The PDK used here is IHP SG13G2 with a modified .lib file: the timing, capacitance and power values were changed, while the .lef, .gds and wire RC files are unchanged. All results below are for the modified .lib, and differ from what the original PDK gives.

File: config.mk
export PLATFORM = ihp-sg13g2
export DESIGN_NAME = serial_tx
export DESIGN_NICKNAME = d
export VERILOG_FILES = /design/src/rtl/serial_tx.sv
export SDC_FILE = /design/constraint.sdc
export NUM_CORES = 1
export LEC_CHECK = 0
export ABC_AREA = 0
export BUFFER_PORTS_ARGS = -buffer_cell sg13g2_buf_2
export CAP_MARGIN = 20
export CORE_ASPECT_RATIO = 0.9
export CORE_MARGIN = 20
export CORE_UTILIZATION = 35
export CTS_CLUSTER_DIAMETER = 80
export CTS_CLUSTER_SIZE = 6
export DETAILED_ROUTE_END_ITERATION = 10
export GPL_ROUTABILITY_DRIVEN = 0
export LIB_FILES = /design/modified/sg13g2_stdcell_typ_1p20V_25C.lib
export PLACE_DENSITY = 0.61
export SETUP_SLACK_MARGIN = 0.1
export SLEW_MARGIN = 15
export SYNTH_ARGS = -nofsm -noshare
export SYNTH_HDL_FRONTEND = slang
export SYNTH_SLANG_ARGS = --single-unit
File: constraint.sdc
create_clock -name clock -period 1.3 [get_ports clock]
set_input_delay 0.26 -clock clock [delete_from_list [all_inputs] [get_ports clock]]
set_output_delay 0.26 -clock clock [all_outputs]
set_load 0.005 [all_outputs]
File: src/rtl/serial_tx.sv
// serial_tx: parallel-in, serial-out transmitter with a valid/ready load
// handshake, optional trailing even-parity bit, and per-bit valid/last
// strobes so a downstream shift-register receiver can frame words gap-free.
module serial_tx #(
  parameter int WIDTH     = 8,
  parameter bit MSB_FIRST = 1'b1,
  parameter bit PARITY_EN = 1'b0
) (
  input  logic             clock,
  input  logic             reset,
  input  logic             load_valid,
  input  logic [WIDTH-1:0] load_data,
  output logic             load_ready,
  output logic             sd,
  output logic             sd_valid,
  output logic             sd_last,
  output logic             busy
);

  localparam int CNT_W = (WIDTH > 1) ? $clog2(WIDTH) : 1;
  localparam logic [CNT_W-1:0] CNT_LAST = CNT_W'(WIDTH - 1);

  typedef enum logic [1:0] {
    IDLE   = 2'd0,
    DATA   = 2'd1,
    PARITY = 2'd2
  } state_t;

  state_t           state_q, state_d;
  logic [CNT_W-1:0] cnt_q, cnt_d;
  logic [WIDTH-1:0] shift_q, shift_d;
  logic             parity_q, parity_d;
  logic             sd_q, sd_d;
  logic             sd_valid_q, sd_valid_d;
  logic             sd_last_q, sd_last_d;
  logic             busy_q, busy_d;

  logic             accept;
  logic             frame_end;
  logic [CNT_W-1:0] cnt_inc;

  // The bit that goes on the line next, in the configured order.
  function automatic logic first_bit(input logic [WIDTH-1:0] w);
    return MSB_FIRST ? w[WIDTH-1] : w[0];
  endfunction

  // The word with its next-to-send bit consumed.
  function automatic logic [WIDTH-1:0] consume(input logic [WIDTH-1:0] w);
    return MSB_FIRST ? {w[WIDTH-2:0], 1'b0} : {1'b0, w[WIDTH-1:1]};
  endfunction

  // Ready in idle or during the final bit, so the next word chains on without a gap.
  assign load_ready = (state_q == IDLE) | (sd_valid_q & sd_last_q);
  assign accept     = load_valid & load_ready;
  assign cnt_inc    = cnt_q + CNT_W'(1);
  assign frame_end  = ((state_q == DATA) && (cnt_q == CNT_LAST) && !PARITY_EN)
                    || (state_q == PARITY);

  // Next-state and registered-output computation for the frame sequencer.
  always_comb begin
    state_d    = state_q;
    cnt_d      = cnt_q;
    shift_d    = shift_q;
    parity_d   = parity_q;
    sd_d       = sd_q;
    sd_valid_d = sd_valid_q;
    sd_last_d  = sd_last_q;
    busy_d     = busy_q;

    if ((state_q == IDLE) || frame_end) begin
      if (accept) begin
        state_d    = DATA;
        cnt_d      = '0;
        shift_d    = consume(load_data);
        parity_d   = ^load_data;
        sd_d       = first_bit(load_data);
        sd_valid_d = 1'b1;
        sd_last_d  = 1'b0;
        busy_d     = 1'b1;
      end else begin
        state_d    = IDLE;
        sd_d       = 1'b0;
        sd_valid_d = 1'b0;
        sd_last_d  = 1'b0;
        busy_d     = 1'b0;
      end
    end else if (state_q == DATA) begin
      if (cnt_q == CNT_LAST) begin
        state_d    = PARITY;
        sd_d       = parity_q;
        sd_valid_d = 1'b1;
        sd_last_d  = 1'b1;
        busy_d     = 1'b1;
      end else begin
        cnt_d      = cnt_inc;
        shift_d    = consume(shift_q);
        sd_d       = first_bit(shift_q);
        sd_valid_d = 1'b1;
        sd_last_d  = !PARITY_EN && (cnt_inc == CNT_LAST);
        busy_d     = 1'b1;
      end
    end
  end

  // State and output registers; reset abandons any frame immediately.
  always_ff @(posedge clock or posedge reset) begin
    if (reset) begin
      state_q    <= IDLE;
      cnt_q      <= '0;
      shift_q    <= '0;
      parity_q   <= 1'b0;
      sd_q       <= 1'b0;
      sd_valid_q <= 1'b0;
      sd_last_q  <= 1'b0;
      busy_q     <= 1'b0;
    end else begin
      state_q    <= state_d;
      cnt_q      <= cnt_d;
      shift_q    <= shift_d;
      parity_q   <= parity_d;
      sd_q       <= sd_d;
      sd_valid_q <= sd_valid_d;
      sd_last_q  <= sd_last_d;
      busy_q     <= busy_d;
    end
  end

  assign sd       = sd_q;
  assign sd_valid = sd_valid_q;
  assign sd_last  = sd_last_q;
  assign busy     = busy_q;

endmodule

File: ihp-sg13g2_excerpts/config.mk
# From ihp-sg13g2/config.mk (excerpt)
# A value set with ?= is a default, which the design's own settings replace.
export DONT_USE_CELLS += \
sg13g2_lgcp_1 \
sg13g2_sighold \
sg13g2_slgcp_1 \
sg13g2_dfrbp_2
export MIN_ROUTING_LAYER    ?= Metal2
export MAX_ROUTING_LAYER    ?= Metal5
File: ihp-sg13g2_excerpts/tech.lef
# From ihp-sg13g2/lef/sg13g2_tech.lef (excerpt)
LAYER Metal1
  TYPE ROUTING ;
  DIRECTION HORIZONTAL ;
  PITCH 0.42 ;
  WIDTH 0.16 ;
END Metal1
LAYER Metal2
  TYPE ROUTING ;
  DIRECTION VERTICAL ;
  PITCH 0.48 ;
  WIDTH 0.20 ;
END Metal2
LAYER Metal3
  TYPE ROUTING ;
  DIRECTION HORIZONTAL ;
  PITCH 0.42 ;
  WIDTH 0.20 ;
END Metal3
LAYER Metal4
  TYPE ROUTING ;
  DIRECTION VERTICAL ;
  PITCH 0.48 ;
  WIDTH 0.20 ;
END Metal4
LAYER Metal5
  TYPE ROUTING ;
  DIRECTION HORIZONTAL ;
  PITCH 0.42 ;
  WIDTH 0.20 ;
END Metal5
# From ihp-sg13g2/lef/sg13g2_stdcell.lef (excerpt)
SITE CoreSite
  CLASS CORE ;
  SIZE 0.48 BY 3.78 ;
END CoreSite
File: ihp-sg13g2_excerpts/setRC.tcl
# From ihp-sg13g2/setRC.tcl (excerpt)
# Resistance in kohm and capacitance in pF, per um of wire. Final timing uses extracted values instead.
set_layer_rc -layer Metal2 -resistance 2.53519E-03 -capacitance 1.69121E-04
set_layer_rc -layer Metal3 -resistance 1.54329E-03 -capacitance 1.82832E-04
set_layer_rc -layer Metal4 -resistance 6.31424E-04 -capacitance 1.66454E-04
set_layer_rc -layer Metal5 -resistance 6.84051E-04 -capacitance 8.57431E-05
set_wire_rc -signal -resistance 2.07259E-03 -capacitance 1.73072E-04
set_wire_rc -clock -resistance 2.48603E-03 -capacitance 1.44812E-04
File: ihp-sg13g2_excerpts/modified/cells.lib
/* modified .lib: these are not the original PDK's values */
/* Excerpt of the modified library that the flow read. It holds, for a selection of cell families,
   the type with the most total area after synthesis of run 1. Some cells of the worst setup path
   after layout of run 1 are included. Delay tables are given for some arcs of that path, cut to the
   rows and columns near its slews and loads. The other tables are samples, cut to their first index
   points. Everything else is left out. */
/* /design/modified/sg13g2_stdcell_typ_1p20V_25C.lib (modified) */
library (sg13g2_stdcell_typ_1p20V_25C) {
  delay_model : table_lookup;
  capacitive_load_unit (1,pf);
  leakage_power_unit : "1pW";
  time_unit : "1ns";
  voltage_unit : "1V";
  nom_voltage : 1.2;
  power_lut_template (POWER_7x7ds1) {
    variable_1 : input_transition_time;
    variable_2 : total_output_net_capacitance;
  }
  lu_table_template (TIMING_DELAY_7x7ds1) {
    variable_1 : input_net_transition;
    variable_2 : total_output_net_capacitance;
  }
  power_lut_template (passive_POWER_7x1ds1) {
    variable_1 : input_transition_time;
  }
  cell (sg13g2_a22oi_1) {
    area : 10.8486;
    cell_leakage_power : 98.5941;
    pin (Y) {
      direction : "output";
      function : "!((A1*A2)+(B1*B2))";
      max_capacitance : 0.3;
      timing () {
        related_pin : "A1";
        timing_sense : negative_unate;
        timing_type : combinational;
        cell_rise (TIMING_DELAY_7x7ds1) {
          index_1 ("0.0186, 0.0966");
          index_2 ("0.001, 0.0234, 0.039");
          values ( \
            "0.0513715, 0.176272, 0.261954", \
            "0.0779266, 0.207913, 0.293949" \
          );
        }
      }
      internal_power () {
        related_pin : "B2";
        rise_power (POWER_7x7ds1) {
          index_1 ("0.0186, 0.0966");
          index_2 ("0.001, 0.0234, 0.039");
          values ( \
            "0.00360572, 0.0039462, 0.00392977", \
            "0.00323674, 0.00363113, 0.00371532" \
          );
        }
      }
    }
    pin (A1) {
      direction : "input";
      capacitance : 0.00273118;
    }
    pin (A2) {
      direction : "input";
      capacitance : 0.00272421;
    }
    pin (B1) {
      direction : "input";
      capacitance : 0.00267333;
    }
    pin (B2) {
      direction : "input";
      capacitance : 0.00265354;
    }
  }
  cell (sg13g2_and3_1) {
    area : 12.7008;
    cell_leakage_power : 164.261;
    pin (X) {
      direction : "output";
      function : "(A*B*C)";
      max_capacitance : 0.3;
      timing () {
        related_pin : "A";
        timing_sense : positive_unate;
        timing_type : combinational;
        cell_rise (TIMING_DELAY_7x7ds1) {
          index_1 ("0.0186, 0.0966");
          index_2 ("0.001, 0.0234");
          values ( \
            "0.0845064, 0.155578", \
            "0.114398, 0.185949" \
          );
        }
      }
    }
    pin (A) {
      direction : "input";
      capacitance : 0.00281465;
    }
    pin (B) {
      direction : "input";
      capacitance : 0.002791;
    }
    pin (C) {
      direction : "input";
      capacitance : 0.00279995;
    }
  }
  cell (sg13g2_buf_2) {
    area : 9.072;
    pin (X) {
      direction : "output";
      function : "A";
      max_capacitance : 0.6;
      timing () {
        related_pin : "A";
        timing_sense : positive_unate;
        timing_type : combinational;
        cell_fall (TIMING_DELAY_7x7ds1) {
          index_1 ("0.0186, 0.0966");
          index_2 ("0.001, 0.0468");
          values ( \
            "0.0677629, 0.13605", \
            "0.108035, 0.177765" \
          );
        }
      }
    }
    pin (A) {
      direction : "input";
      capacitance : 0.00201683;
    }
  }
  cell (sg13g2_buf_8) {
    area : 23.5872;
    cell_leakage_power : 533.371;
    pin (X) {
      direction : "output";
      function : "A";
      max_capacitance : 2.4;
    }
    pin (A) {
      direction : "input";
      capacitance : 0.00659565;
    }
  }
  cell (sg13g2_dfrbpq_1) {
    area : 48.9888;
    cell_leakage_power : 301.204;
    pin (Q) {
      direction : "output";
      function : "IQ";
      max_capacitance : 0.3;
      timing () {
        related_pin : "CLK";
        timing_sense : non_unate;
        timing_type : rising_edge;
        cell_rise (TIMING_DELAY_7x7ds1) {
          index_1 ("0.0186, 0.0966");
          index_2 ("0.001, 0.0234, 0.039, 0.0648");
          values ( \
            "0.123486, 0.175029, 0.209249, 0.266026", \
            "0.153168, 0.205165, 0.239476, 0.29597" \
          );
        }
      }
    }
    pin (CLK) {
      direction : "input";
      capacitance : 0.00321283;
      internal_power () {
        rise_power (passive_POWER_7x1ds1) {
          index_1 ("0.0186, 0.0966, 0.174");
          values ( \
            "0.0142504, 0.013752, 0.0137861" \
          );
        }
      }
    }
    pin (D) {
      direction : "input";
      capacitance : 0.00164676;
    }
    pin (RESET_B) {
      direction : "input";
      capacitance : 0.00590053;
    }
    ff (IQ,IQN) {
      clear : "RESET_B'";
      clocked_on : "CLK";
      next_state : "D";
    }
  }
  cell (sg13g2_inv_1) {
    area : 5.4432;
    cell_leakage_power : 39.062;
    pin (Y) {
      direction : "output";
      function : "!(A)";
      max_capacitance : 0.3;
      timing () {
        related_pin : "A";
        timing_sense : negative_unate;
        timing_type : combinational;
        cell_rise (TIMING_DELAY_7x7ds1) {
          index_1 ("0.0186, 0.0966");
          index_2 ("0.001, 0.0234");
          values ( \
            "0.0283793, 0.117158", \
            "0.0549701, 0.175783" \
          );
        }
      }
    }
    pin (A) {
      direction : "input";
      capacitance : 0.00335492;
    }
  }
  cell (sg13g2_mux2_1) {
    area : 18.144;
    cell_leakage_power : 229.095;
    pin (X) {
      direction : "output";
      function : "(!S*A0)+(S*A1)";
      max_capacitance : 0.3;
      timing () {
        related_pin : "A0";
        timing_sense : positive_unate;
        timing_type : combinational;
        cell_rise (TIMING_DELAY_7x7ds1) {
          index_1 ("0.0186, 0.0966");
          index_2 ("0.001, 0.0234");
          values ( \
            "0.0847611, 0.160528", \
            "0.122863, 0.198986" \
          );
        }
      }
      internal_power () {
        related_pin : "S";
        rise_power (POWER_7x7ds1) {
          index_1 ("0.0186, 0.0966, 0.174");
          index_2 ("0.001, 0.0234, 0.039");
          values ( \
            "0.00943984, 0.00983566, 0.00986426", \
            "0.00934485, 0.0097206, 0.00978134", \
            "0.0093124, 0.00961452, 0.00967858" \
          );
        }
      }
    }
    pin (A0) {
      direction : "input";
      capacitance : 0.00269713;
    }
    pin (A1) {
      direction : "input";
      capacitance : 0.00279807;
    }
    pin (S) {
      direction : "input";
      capacitance : 0.0048988;
    }
  }
  cell (sg13g2_nand2_1) {
    area : 7.2576;
    cell_leakage_power : 94.2449;
    pin (Y) {
      direction : "output";
      function : "!(A*B)";
      max_capacitance : 0.3;
      timing () {
        related_pin : "A";
        timing_sense : negative_unate;
        timing_type : combinational;
        cell_fall (TIMING_DELAY_7x7ds1) {
          index_1 ("0.0966, 0.174, 0.3294");
          index_2 ("0.001, 0.0234");
          values ( \
            "0.0513433, 0.160631", \
            "0.0637995, 0.195162", \
            "0.080834, 0.24944" \
          );
        }
      }
    }
    pin (A) {
      direction : "input";
      capacitance : 0.00259734;
    }
    pin (B) {
      direction : "input";
      capacitance : 0.00268031;
    }
  }
  cell (sg13g2_nor2b_1) {
    area : 9.072;
    cell_leakage_power : 134.166;
    pin (Y) {
      direction : "output";
      function : "!(A+!B_N)";
      max_capacitance : 0.3;
      timing () {
        related_pin : "A";
        timing_sense : negative_unate;
        timing_type : combinational;
        cell_rise (TIMING_DELAY_7x7ds1) {
          index_1 ("0.0186, 0.0966");
          index_2 ("0.001, 0.0234, 0.039");
          values ( \
            "0.0508637, 0.242047, 0.371889", \
            "0.0838859, 0.292838, 0.422846" \
          );
        }
      }
    }
    pin (A) {
      direction : "input";
      capacitance : 0.0026019;
    }
    pin (B_N) {
      direction : "input";
      capacitance : 0.00201668;
    }
  }
  cell (sg13g2_o21ai_1) {
    area : 9.072;
    cell_leakage_power : 88.648;
    pin (Y) {
      direction : "output";
      function : "!((A1+A2)*B1)";
      max_capacitance : 0.3;
      timing () {
        related_pin : "A1";
        timing_sense : negative_unate;
        timing_type : combinational;
        cell_rise (TIMING_DELAY_7x7ds1) {
          index_1 ("0.0186, 0.0966");
          index_2 ("0.001, 0.0234");
          values ( \
            "0.0675099, 0.225863", \
            "0.0963018, 0.258592" \
          );
        }
      }
    }
    pin (A1) {
      direction : "input";
      capacitance : 0.00259609;
    }
    pin (A2) {
      direction : "input";
      capacitance : 0.00257226;
    }
    pin (B1) {
      direction : "input";
      capacitance : 0.00247142;
    }
  }
  cell (sg13g2_or2_1) {
    area : 9.072;
    cell_leakage_power : 93.0649;
    pin (X) {
      direction : "output";
      function : "(A+B)";
      max_capacitance : 0.3;
      timing () {
        related_pin : "B";
        timing_sense : positive_unate;
        timing_type : combinational;
        cell_rise (TIMING_DELAY_7x7ds1) {
          index_1 ("0.0966, 0.174");
          index_2 ("0.001, 0.0234");
          values ( \
            "0.103638, 0.183224", \
            "0.129352, 0.20995" \
          );
        }
      }
    }
    pin (A) {
      direction : "input";
      capacitance : 0.00222187;
    }
    pin (B) {
      direction : "input";
      capacitance : 0.00206741;
    }
  }
  cell (sg13g2_xnor2_1) {
    area : 14.5152;
    cell_leakage_power : 122.703;
    pin (Y) {
      direction : "output";
      function : "!(A^B)";
      max_capacitance : 0.3;
      timing () {
        related_pin : "A";
        timing_sense : non_unate;
        timing_type : combinational;
        cell_rise (TIMING_DELAY_7x7ds1) {
          index_1 ("0.0186, 0.0966, 0.174");
          index_2 ("0.001, 0.0234");
          values ( \
            "0.0489565, 0.167773", \
            "0.073744, 0.196725", \
            "0.0891425, 0.22173" \
          );
        }
      }
    }
    pin (A) {
      direction : "input";
      capacitance : 0.004385;
    }
    pin (B) {
      direction : "input";
      capacitance : 0.00396888;
    }
  }
}
Results with the modified .lib:
### Word level (Yosys, flattened, before mapping)

Index checks and enable logic that the tools add are counted.

* word-level logic and storage cells: 49
* output and inout port bits: 5
* bits of input ports: 11
* flip-flop bits (word level): 17

* mux-type cells: 22
* equality and inequality tests: 6
* $add $sub $neg: 1
* reductions and logical operators: 10
* bitwise gates (word level): 3

Operators by type and width (count)
* 2-to-1 mux 8 bit: 4
* 2-to-1 mux 3 bit: 4
* 2-to-1 mux 1 bit: 11
* XOR reduction 8 bit: 1
* == test 3 bit (second input constant): 2
* 2-to-1 mux 2 bit: 3
* inequality test 2 bit (second input constant): 2
* AND reduction 2 bit: 2
* nonzero test 2 bit: 2
* adder 3 x 1 -> 3 bit (second input constant): 1
* AND reduction 3 bit: 1
* AND 1 bit: 2
* == test 2 x 1 -> 1 bit (second input constant): 1
* == test 2 bit (second input constant): 1
* zero test 2 bit: 1
* logical OR 1 bit: 2
* logical AND 1 bit: 1
* OR 1 bit: 1

### Depth between registers and ports, before layout

Gate-level depths: netlist of run 1.

* depth in word-level cells: 6
* mapped depth: 7

### Worst setup path before layout of run 1

OpenSTA, ideal clock, no wires.

* path type: flip-flop to flip-flop
* from: register state_q[1]
* to: register shift_q[2]
* setup slack: 0.319 ns
* cell stages (with the launch flop): 7
* setup time: 0.103 ns
* data arrival time: 0.878 ns
* buffers on the path: 2
* cell sequence: dfrbpq_1 buf_8 nand2b_2 o21ai_1 buf_8 mux2_1 a22oi_1

* cells in the longest elaborated chain, start to end: 6
* elaborated cells between the ends (all ways): 13

Ends and longest elaborated chain
* start: declaration: RTL line 29 `state_t state_q, state_d;`
* start signal: assignment: RTL line 117 `state_q <= state_d;`
* == test 2 x 1 -> 1 bit: RTL line 56, 87
* logical AND 1 bit: RTL line 56 `assign frame_end = ((state_q == DATA) && (cnt_q == CNT_LAST) && !PARITY_EN)`
* logical OR 1 bit: RTL line 57 `|| (state_q == PARITY);`
* logical OR 1 bit: RTL line 70 `if ((state_q == IDLE) || frame_end) begin`
* inequality test 2 bit (no line) or nonzero test 2 bit (tied branches)
* AND reduction 3 bit (no line)
* end signal: assignment: RTL line 119 `shift_q <= shift_d;`
* end: declaration: RTL line 31 `logic [WIDTH-1:0] shift_q, shift_d;`

Several ways; a longest one is shown, not always the timed one.
A chain may end at the register's enable or synchronous reset.

### Worst setup path after layout of run 1

* from: register state_q[1]
* to: output port load_ready

* cells in the longest elaborated chain, start to end: 2

Ends and longest elaborated chain
* zero test 2 bit: RTL line 53 `assign load_ready = (state_q == IDLE) | (sd_valid_q & sd_last_q);`
* OR 1 bit: RTL line 53
* end: declaration: RTL line 13 `output logic load_ready,`

No other way between the ends.

### Cells and area after synthesis of run 1, for the excerpt's cell types

Instances and area
* dfrbpq_1: count 15, area 734.8 sq um
* mux2_1: count 6, area 108.9 sq um
* a22oi_1: count 10, area 108.5 sq um
* inv_1: count 15, area 81.6 sq um
* buf_8: count 3, area 70.8 sq um
* nand2_1: count 9, area 65.3 sq um
* o21ai_1: count 6, area 54.4 sq um
* xnor2_1: count 1, area 14.5 sq um
* and3_1: count 1, area 12.7 sq um
* buf_2: count 1, area 9.1 sq um
* nor2b_1: count 1, area 9.1 sq um
* or2_1: count 1, area 9.1 sq um
* types not in the excerpt (9): count 26, area 254.0 sq um
* all cells: count 95, area 1532.8 sq um

### Worst setup path after layout of run 1, arc by arc

Extracted parasitics: loads include the wires, and delays are computed at the effective capacitance, not at the whole load.

* path type: flip-flop to output port
* clock arrival at the launching flip-flop: 0.1985 ns

Arcs
* dfrbpq_1: timing arc CLK -> Q, edges rise -> rise, wire delay to the input 0.0000 ns, input slew 0.0405 ns, fanout 8, load 0.0314 pF, cell delay 0.2007 ns
* or2_1: timing arc B -> X, edges rise -> rise, wire delay to the input 0.0003 ns, input slew 0.1048 ns, fanout 2, load 0.0076 pF, cell delay 0.1298 ns
* buf_1: timing arc A -> X, edges rise -> rise, wire delay to the input 0.0001 ns, input slew 0.0504 ns, fanout 8, load 0.0315 pF, cell delay 0.1683 ns
* nand2_1: timing arc A -> Y, edges rise -> fall, wire delay to the input 0.0002 ns, input slew 0.1487 ns, fanout 1, load 0.0024 pF, cell delay 0.0676 ns
* buf_2: timing arc A -> X, edges fall -> fall, wire delay to the input 0.0000 ns, input slew 0.0479 ns, fanout 1, load 0.0087 pF, cell delay 0.0944 ns

* data arrival time: 0.8601 ns
* required time: 1.0400 ns
* setup slack: 0.1799 ns

Results with the modified .lib:
==> results.toml, run 1 <==
[critical_path]
r2r_start = "state_q[1]"
crit_type = "flip-flop to output pin"
worstRegToRegCells = 5
critPathSlowestCell = "dfrbpq_1"
end_kind = "output pin"
start_kind = "flip-flop"
cp_top_family = "buffers and inverters"
crit_arrival_ps = 860
crit_chain = "or2_1 -> buf_1 -> nand2_1 -> buf_2"
ff2ff_setup_slack_ps = 220
crit_fanout = 8
path_buf_inv = 2
required_ps = 1040
rr_endpoint = "shift_q[3]"
critPathMaxStageDelay_ps = 200

[placed_design]
io_buffers = 15
place_ws_ps = 248
dp_hpwl_um = 2050

[floorplan]
rows = 15
core_area_um2 = 3950
n_tap_cell = 0
initial_core_util_pct = 38.9
design.portCount = 16
die-area_um2 = 11300
die_w_um = 110
die_height_um = 103

[clocking]
postCtsSetupRepairBufs = 0
clk_latency_ps = 200
cts.sink_count = 15
cts_tree = "built"
cts_resized = 0
cts_buffers = 5
cts.path.max_buffers = 2
path_clk_slew_ps = 40
cts_hold_buf = 0
cts-root-buf = "buf_4"
cts_max_level = 2

[synthesis]
synthFlopType = "dfrbpq_1"
synthCells = 95
synth_fp_nets = 106
synth_top_cells_by_count = "dfrbpq_1 (15), inv_1 (15), a22oi_1 (10), a21oi_1 (9), nand2_1 (9)"
synth_top_area_share_pct = 47.9
yosys_warnings = 1
synth.distinct_cells = 21
postSynthAreaPerCell_um2 = 16.1
yosysTopAreaCell = "dfrbpq_1"
seq_area_frac_synth_pct = 47.9
ys_seq_elements = 15
syn-cell-area_um2 = 1530
synthTopCellsByArea = "dfrbpq_1 (48%), mux2_1 (7.1%), a22oi_1 (7.1%), a21oi_1 (5.3%), inv_1 (5.3%)"

[power_and_ir_drop]
comb_power_share_pct = 30.7
ir_drop_mv = 14.1
p_seq_share_pct = 53.5
p_clk_share_pct = 15.8
p_sw_share_pct = 21.3
power.density_nw_per_um2 = 1360
intPower_mw = 1.81
power.leakage_nw = 158
p_switching_mw = 0.491

[drt]
wl_per_cell_um = 22.6
dr_wl_metal4_um = 29
wl_metal3_um = 1340
via_count = 689
wl_metal2_um = 1280
ant_nets = 0
first_pass_iters = 4
wirelength_um = 2640
viasPerCell = 5.89
drc = 0
initialDrtViolationCount = 32

[global_route]
track_usage_pct = 3.55
grt_max_degree = 9
grt_overflow = 0
grt_pass1_wl_um = 4270
grt_pass1_vias = 704
antenna_found_initial = 0

[hold_path]
hp-start = "load_data[7]"
min_to = "sd"
holdPathStages = 3
hold_path_class = "input pin to flip-flop"

[sta]
drv_fanout = 0
worst_pin_slew_ps = 311
hold_violations = 0
rsz0062_at_grt = "no"
skew_ps = 7.73
post-route-period-util_pct = 86.2
clock.fmax_mhz = 893
setup_viol = 0
min_period_ps = 1120
fin_tns_setup_ps = 0
slew_violations = 0
holdWs_ps = 242
relSlewSlack_pct = 87.6
setup_slack_ps = 180

[status]
status = "finished, final reports clean"

[job]
cap_viol_max_count = 0

[final_layout]
diodes = 0
drive_gt1_share_pct = 17.9
nets = 129
area_growth_pct = 10.7
fin_util_pct = 43.0
## state kept, by name (all words and copies together), names as in the netlist
register / flops
sd_last: 1
sd: 1
cnt_q: 3
busy: 1
shift_q: 7
state_q: 2
## through the flow
stage                     cell area [um^2]  total power, mW  instances
final                                 1700             2.31        117
after global placement                1620             1.95        111
after CTS                             1700             2.32        117
after global routing                  1700             2.44        117
after detailed placement              1620             1.95        111
after floorplan                       1530             1.86         95
## layer usage
layer	vias up	part of all wire, %	global-route usage (%)
Metal1	370	-	-
Metal4	0	1.1	0
Metal3	10	51	6.32
Metal5	-	0	0
Metal2	309	48	8.06
## power by group through the flow
stage | clock [mW] | sequential (mW) | combinational (mW)
after CTS | 0.372 | 1.24 | 0.715
after global placement | 0 | 1.24 | 0.706
final | 0.365 | 1.23 | 0.708
after floorplan | 0 | 1.22 | 0.639
after detailed placement | 0 | 1.24 | 0.708
after global routing | 0.396 | 1.25 | 0.789
## worst register-to-register path: cells and delay by family, from the launching register on
| kind | cells | stage delay [ps] |
|---|---|---|
| muxes | 1 | 240 |
| buffers and inverters | 1 | 230 |
| DFF | 1 | 190 |
| AOI/OAI and AO/OA | 2 | 190 |
| and+or+nand+nor | 1 | 130 |
## cell type report
class | instances | area (um^2)
Multi-Input combinational cell | 58 | 608
Inverter | 15 | 81.6
Clock buffer | 5 | 72.6
Clock inverter | 1 | 5.44
Sequential cell | 15 | 735
Timing Repair Buffer | 23 | 194
Fill cell | 256 | 2250
## worst max-delay path by stage
stage	start	end	slack, ps	cells past startpoint
floorplan	state_q[1]	shift_q[2]	320	6
CTS	state_q[1]	load_ready	170	4
global route	state_q[1]	load_ready	120	4
finish	state_q[1]	load_ready	180	4
detailed placement	state_q[1]	shift_q[3]	250	5
global placement	state_q[1]	shift_q[5]	250	5
## cell usage in the layout (no fill, tap or decap)
cell,n
a21o_1,2
a21oi_1,9
a22oi_1,10
and2_1,1
and3_1,1
buf_1,8
buf_2,15
buf_4,5
dfrbpq_1,15
inv_1,16
mux2_1,6
nand2_1,9
nand2b_1,7
nand2b_2,1
nand3_1,2
nand3b_1,1
nor2b_1,1
o21ai_1,6
or2_1,1
xnor2_1,1
## kinds of logic (layout without fill, tap and decap cells)
family | count (synthesis) | count (layout) | share of synthesized area [%]
muxes | 6 | 6 | 7.10
AOI/OAI and AO/OA | 27 | 27 | 17.6
and+or+nand+nor | 24 | 24 | 14.0
buffers and inverters | 22 | 44 | 12.4
DFF | 15 | 15 | 47.9
xor gates and xnor gates | 1 | 1 | 0.947
Power figures use the tool's default switching activity.
==> inputs of run 2 (changes only) <==
clock period = 1.2 ns   (was 1.3 ns; I/O delays follow)
Results with the modified .lib:
==> run 2 against run 1 <==
  * Critical path depth is the same
  * First-iteration DRC count increased by 19%
  * Die area is the same
  * Utilization increased by 0.37 points
  * Count of clock-buffer cells in the layout unchanged
  * Total power increased by 10%
  * Largest cell class unchanged
  * Largest power group unchanged
==> results.toml, run 2 (synthesis results as in run 1) <==
[floorplan]
n_tap_cell = 0
rows = 15
design.portCount = 16
initial_core_util_pct = 38.9
die_height_um = 103
die-area_um2 = 11300
core_area_um2 = 3950
die_w_um = 110

[drt]
wirelength_um = 2710
initialDrtViolationCount = 38
wl_metal2_um = 1330
first_pass_iters = 4
drc = 0
ant_nets = 0
viasPerCell = 5.48
wl_metal3_um = 1380
dr_wl_metal4_um = 1
via_count = 647
wl_per_cell_um = 23.0

[sta]
slew_violations = 0
drv_fanout = 0
fin_tns_setup_ps = 0
relSlewSlack_pct = 88.8
rsz0062_at_grt = "no"
clock.fmax_mhz = 984
hold_violations = 0
worst_pin_slew_ps = 280
min_period_ps = 1020
post-route-period-util_pct = 84.7
setup_viol = 0
skew_ps = 6.47

[global_route]
grt_max_degree = 9
grt_pass1_vias = 764
antenna_found_initial = 0
track_usage_pct = 3.71
grt_pass1_wl_um = 4420
grt_overflow = 0

[final_layout]
seqCellArea_um2 = 737
area_growth_pct = 11.6
nets = 130
fillers = 260
multi_input_area_um2 = 608
top_register = "shift_q"
largest_register_ffs = 7
layout_commonest_cell = "buf_2"
diodes = 0
drive_gt1_share_pct = 21.2
fin_util_pct = 43.4
largestRegisters = "shift_q x7, cnt_q x3, state_q x2"
final_cell_mix = "buf_2 (18), inv_1 (16), dfrbpq_1 (14)"

[clocking]
cts-root-buf = "buf_4"
cts_max_level = 2
cts_buffers = 5
cts_tree = "built"
cts.path.max_buffers = 2
cts_hold_buf = 0
cts.sink_count = 15
clk_latency_ps = 200
path_clk_slew_ps = 40

[power_and_ir_drop]
power.leakage_nw = 156
p_sw_share_pct = 21.2
p_clk_share_pct = 15.8
comb_power_share_pct = 31.8
ir_drop_mv = 19.4
power.density_nw_per_um2 = 1480
intPower_mw = 2.00
p_switching_mw = 0.538
p_seq_share_pct = 52.5

[placed_design]
dp_hpwl_um = 2090
io_buffers = 15

[critical_path]
crit_fanout = 8
rr_endpoint = "shift_q[2]"
crit_arrival_ps = 780
start_kind = "flip-flop"
r2r_start = "state_q[1]"
crit_start = "state_q[1]"
crit_type = "flip-flop to output pin"
end_kind = "output pin"
worstRegToRegCells = 5
required_ps = 960
ff2ff_setup_slack_ps = 230

[hold_path]
holdPathStages = 3
hp-start = "load_data[7]"
hold_path_class = "input pin to flip-flop"
min_to = "sd"

[job]
cap_viol_max_count = 0

[status]
status = "finished, final reports clean"
-- run 2: final cells by class --
type,count,area share (%)
multi-input combinational,58,35.5
sequential,15,43.1
clock buffer,5,4.24
clock inverter,1,0.318
timing repair buffer,24,12.1
inverter,15,4.77
-- run 2: layer usage --
metal	global-route usage, %	share of wire (%)	up-vias
Metal2	7.72	49	273
Metal1	-	-	372
Metal5	0	0	-
Metal4	0	0.037	0
Metal3	7.14	51	2
-- run 2: critical path: stages, from the launching register on --
cell and delay, ps:
dfrbpq_2 170, or2_1 150, buf_2 130, nand2_1 40, buf_2 90
-- run 2: metrics by stage --
| stage | hold WS (ps) | setup WS (ps) | total power [mW] | instance area [um^2] | cells |
|---|---|---|---|---|---|
| 5_1_grt | 215 | 103 | 2.68 | 1710 | 118 |
| 3_5_place_dp | 250 | 132 | 2.12 | 1620 | 111 |
| 3_3_place_gp | 248 | 173 | 2.11 | 1620 | 111 |
| 6_report | 220 | 184 | 2.54 | 1710 | 118 |
| 2_1_floorplan | 234 | 219 | 2.02 | 1530 | 95 |
| 4_1_cts | 216 | 116 | 2.53 | 1700 | 117 |
-- run 2: repair_timing --
| action | CTS | global route |
|---|---|---|
| gates resized for setup | 1 | 2 |
| setup endpoints to repair | 1 | 8 |
| setup buffers | 0 | 1 |
| hold endpoints to repair | 0 | 0 |
| pin swaps | 0 | 2 |
-- run 2: worst max path at each step --
stage,depth (start not counted),end,slack (ps)
2_1_floorplan,6,shift_q[2],220
3_3_place_gp,5,shift_q[3],170
3_5_place_dp,5,shift_q[5],130
4_1_cts,5,shift_q[5],120
5_1_grt,4,load_ready,100
6_report,4,load_ready,180
-- run 2: power by group through the flow --
stage / Clock, mW / Sequential, mW / Combinational [mW]
finish: 0.400 / 1.33 / 0.805
detailed placement: 0 / 1.35 / 0.775
global placement: 0 / 1.34 / 0.772
floorplan: 0 / 1.32 / 0.692
global route: 0.433 / 1.35 / 0.901
CTS: 0.409 / 1.33 / 0.789
==> inputs of run 3 (changes only) <==
PLACE_DENSITY = 0.63   (was 0.61)
clock period = 0.9 ns   (was 1.2 ns; I/O delays follow)
Results with the modified .lib:
==> run 3 against run 2 <==
  * The run now ends with setup timing unresolved
  * Wire length increased by 12%
  * Global-route usage unchanged
  * Sequential power increased by 35%
  * Combinational power increased by 95%
  * Cell area increased by 12%
  * Non-clock buffer count increased by 18
  * Via count increased by 18%
  * Worst setup slack got worse by 190 ps
  * Die area unchanged
  * Cell count increased by 15%
  * Clock skew increased by 2.9 ps
  * Critical path type is now flip-flop to flip-flop
  * Critical endpoint is now shift_q[5]
==> results.toml, run 3 (synthesis results as in run 1) <==
[sta]
rsz0062_at_grt = "yes"
min_period_ps = 908
setup_slack_ps = -7.55
holdWs_ps = 152
slew_violations = 0
worst_pin_slew_ps = 227
relSlewSlack_pct = 90.9
hold_violations = 0
skew_ps = 9.35
setup_viol = 1
drv_fanout = 0
clock.fmax_mhz = 1100
post-route-period-util_pct = 101

[placed_design]
place_area_um2 = 1680
dp.cells = 119
io_buffers = 15
dp_hpwl_um = 2120
place_ws_ps = -10.1

[drt]
viasPerCell = 5.62
drc = 0
wirelength_um = 3030
wl_per_cell_um = 22.2
ant_nets = 0
via_count = 764
initialDrtViolationCount = 40
first_pass_iters = 4

[clocking]
cts-root-buf = "buf_4"
cts_max_level = 2
cts.path.max_buffers = 2
cts.sink_count = 15
cts_tree = "built"
clk_latency_ps = 210
path_clk_slew_ps = 40
cts_hold_buf = 0
cts_buffers = 5

[job]
cap_viol_max_count = 0

[global_route]
antenna_found_initial = 0
track_usage_pct = 3.71
grt_pass1_vias = 754
grt_overflow = 0
grt_pass1_wl_um = 4510
grt_max_degree = 9

[final_layout]
drive_gt1_share_pct = 28.7
nets = 148
top_register = "shift_q"
largest_register_ffs = 7
final_cell_mix = "buf_2 (21), buf_1 (18), inv_1 (16)"
multi_input_area_um2 = 631
layout_commonest_cell = "buf_2"
final_area_um2 = 1920
diodes = 0
fillers = 233
fin_cells = 136
area_growth_pct = 25.4
largestRegisters = "shift_q x7, cnt_q x3, state_q x2"
seqCellArea_um2 = 740

[floorplan]
n_tap_cell = 0
design.portCount = 16
rows = 15
core_area_um2 = 3950
initial_core_util_pct = 38.9
die_w_um = 110
die-area_um2 = 11300
die_height_um = 103

[power_and_ir_drop]
ir_drop_mv = 10.7
power.leakage_nw = 145
power.density_nw_per_um2 = 2020
p_total_mw = 3.89

[critical_path]
crit_fanout = 6
required_ps = 1000
start_kind = "flip-flop"
end_kind = "flip-flop"
crit_type = "flip-flop to flip-flop"
crit_arrival_ps = 1000

[hold_path]
hold_path_class = "input pin to flip-flop"

[status]
failed_checks = "setup timing"
status = "finished, violations left"
## run 3: changes by cell type in the layout (fill, tap and decap cells not counted), moves of 2 or more
cell	previous run	this run
buf_1	6	18
nand2_1	9	5
nand2_2	0	4
buf_2	18	21
buf_8	0	3
dfrbpq_1	14	12
dfrbpq_2	1	3
## run 3: area by class of cell
class	count	area share (%)
sequential	15	38.5
multi-input combinational	58	32.8
timing repair buffer	42	20.4
inverter	15	4.25
clock buffer	5	3.77
clock inverter	1	0.283
## run 3: through the flow
stage	util (%)	TNS, ps
detailed placement	42.6	-14.8
floorplan	-	-267
finish	48.7	-7.55
global placement	42.6	-10.0
CTS	47.1	0
global route	48.7	-294
## run 3: layer usage
layer,wire length [um],GRT usage [%],vias to the layer above
Metal1,-,-,411
Metal2,1620,9.12,330
Metal3,1280,6.10,23
Metal4,129,0,0
Metal5,0,0,-
## run 3: critical path: stages (launching register included)
cell and delay (ps):
dfrbpq_2 150, nand2b_2 90, o21ai_1 160, buf_8 140, mux2_1 170, a22oi_1 80
## run 3: final timing paths
kind                         startpoint         end  slack (ps)  cells past startpoint
setup / recovery             state_q[1]  shift_q[5]          -8                      5
hold / removal             load_data[7]          sd         150                      3
setup reg to reg             state_q[1]  shift_q[5]          -8                      5
hold reg to reg                 sd_last     sd_last         260                      2
max in group asynchronous         reset  shift_q[3]         400                      3
min in group asynchronous         reset        busy         210                      2
## run 3: repair_timing
action                                  4_1_cts  5_1_grt
endpoints found under the setup margin        8       14
gates resized for setup                      12        7
setup buffers                                 5        6
endpoints found under the hold margin         0        0
pin swaps                                     2        5
## run 3: power by group
group          internal (mW)  switching [mW]
Clock                  0.364           0.172
Combinational          0.994           0.571
Sequential              1.69          0.0957
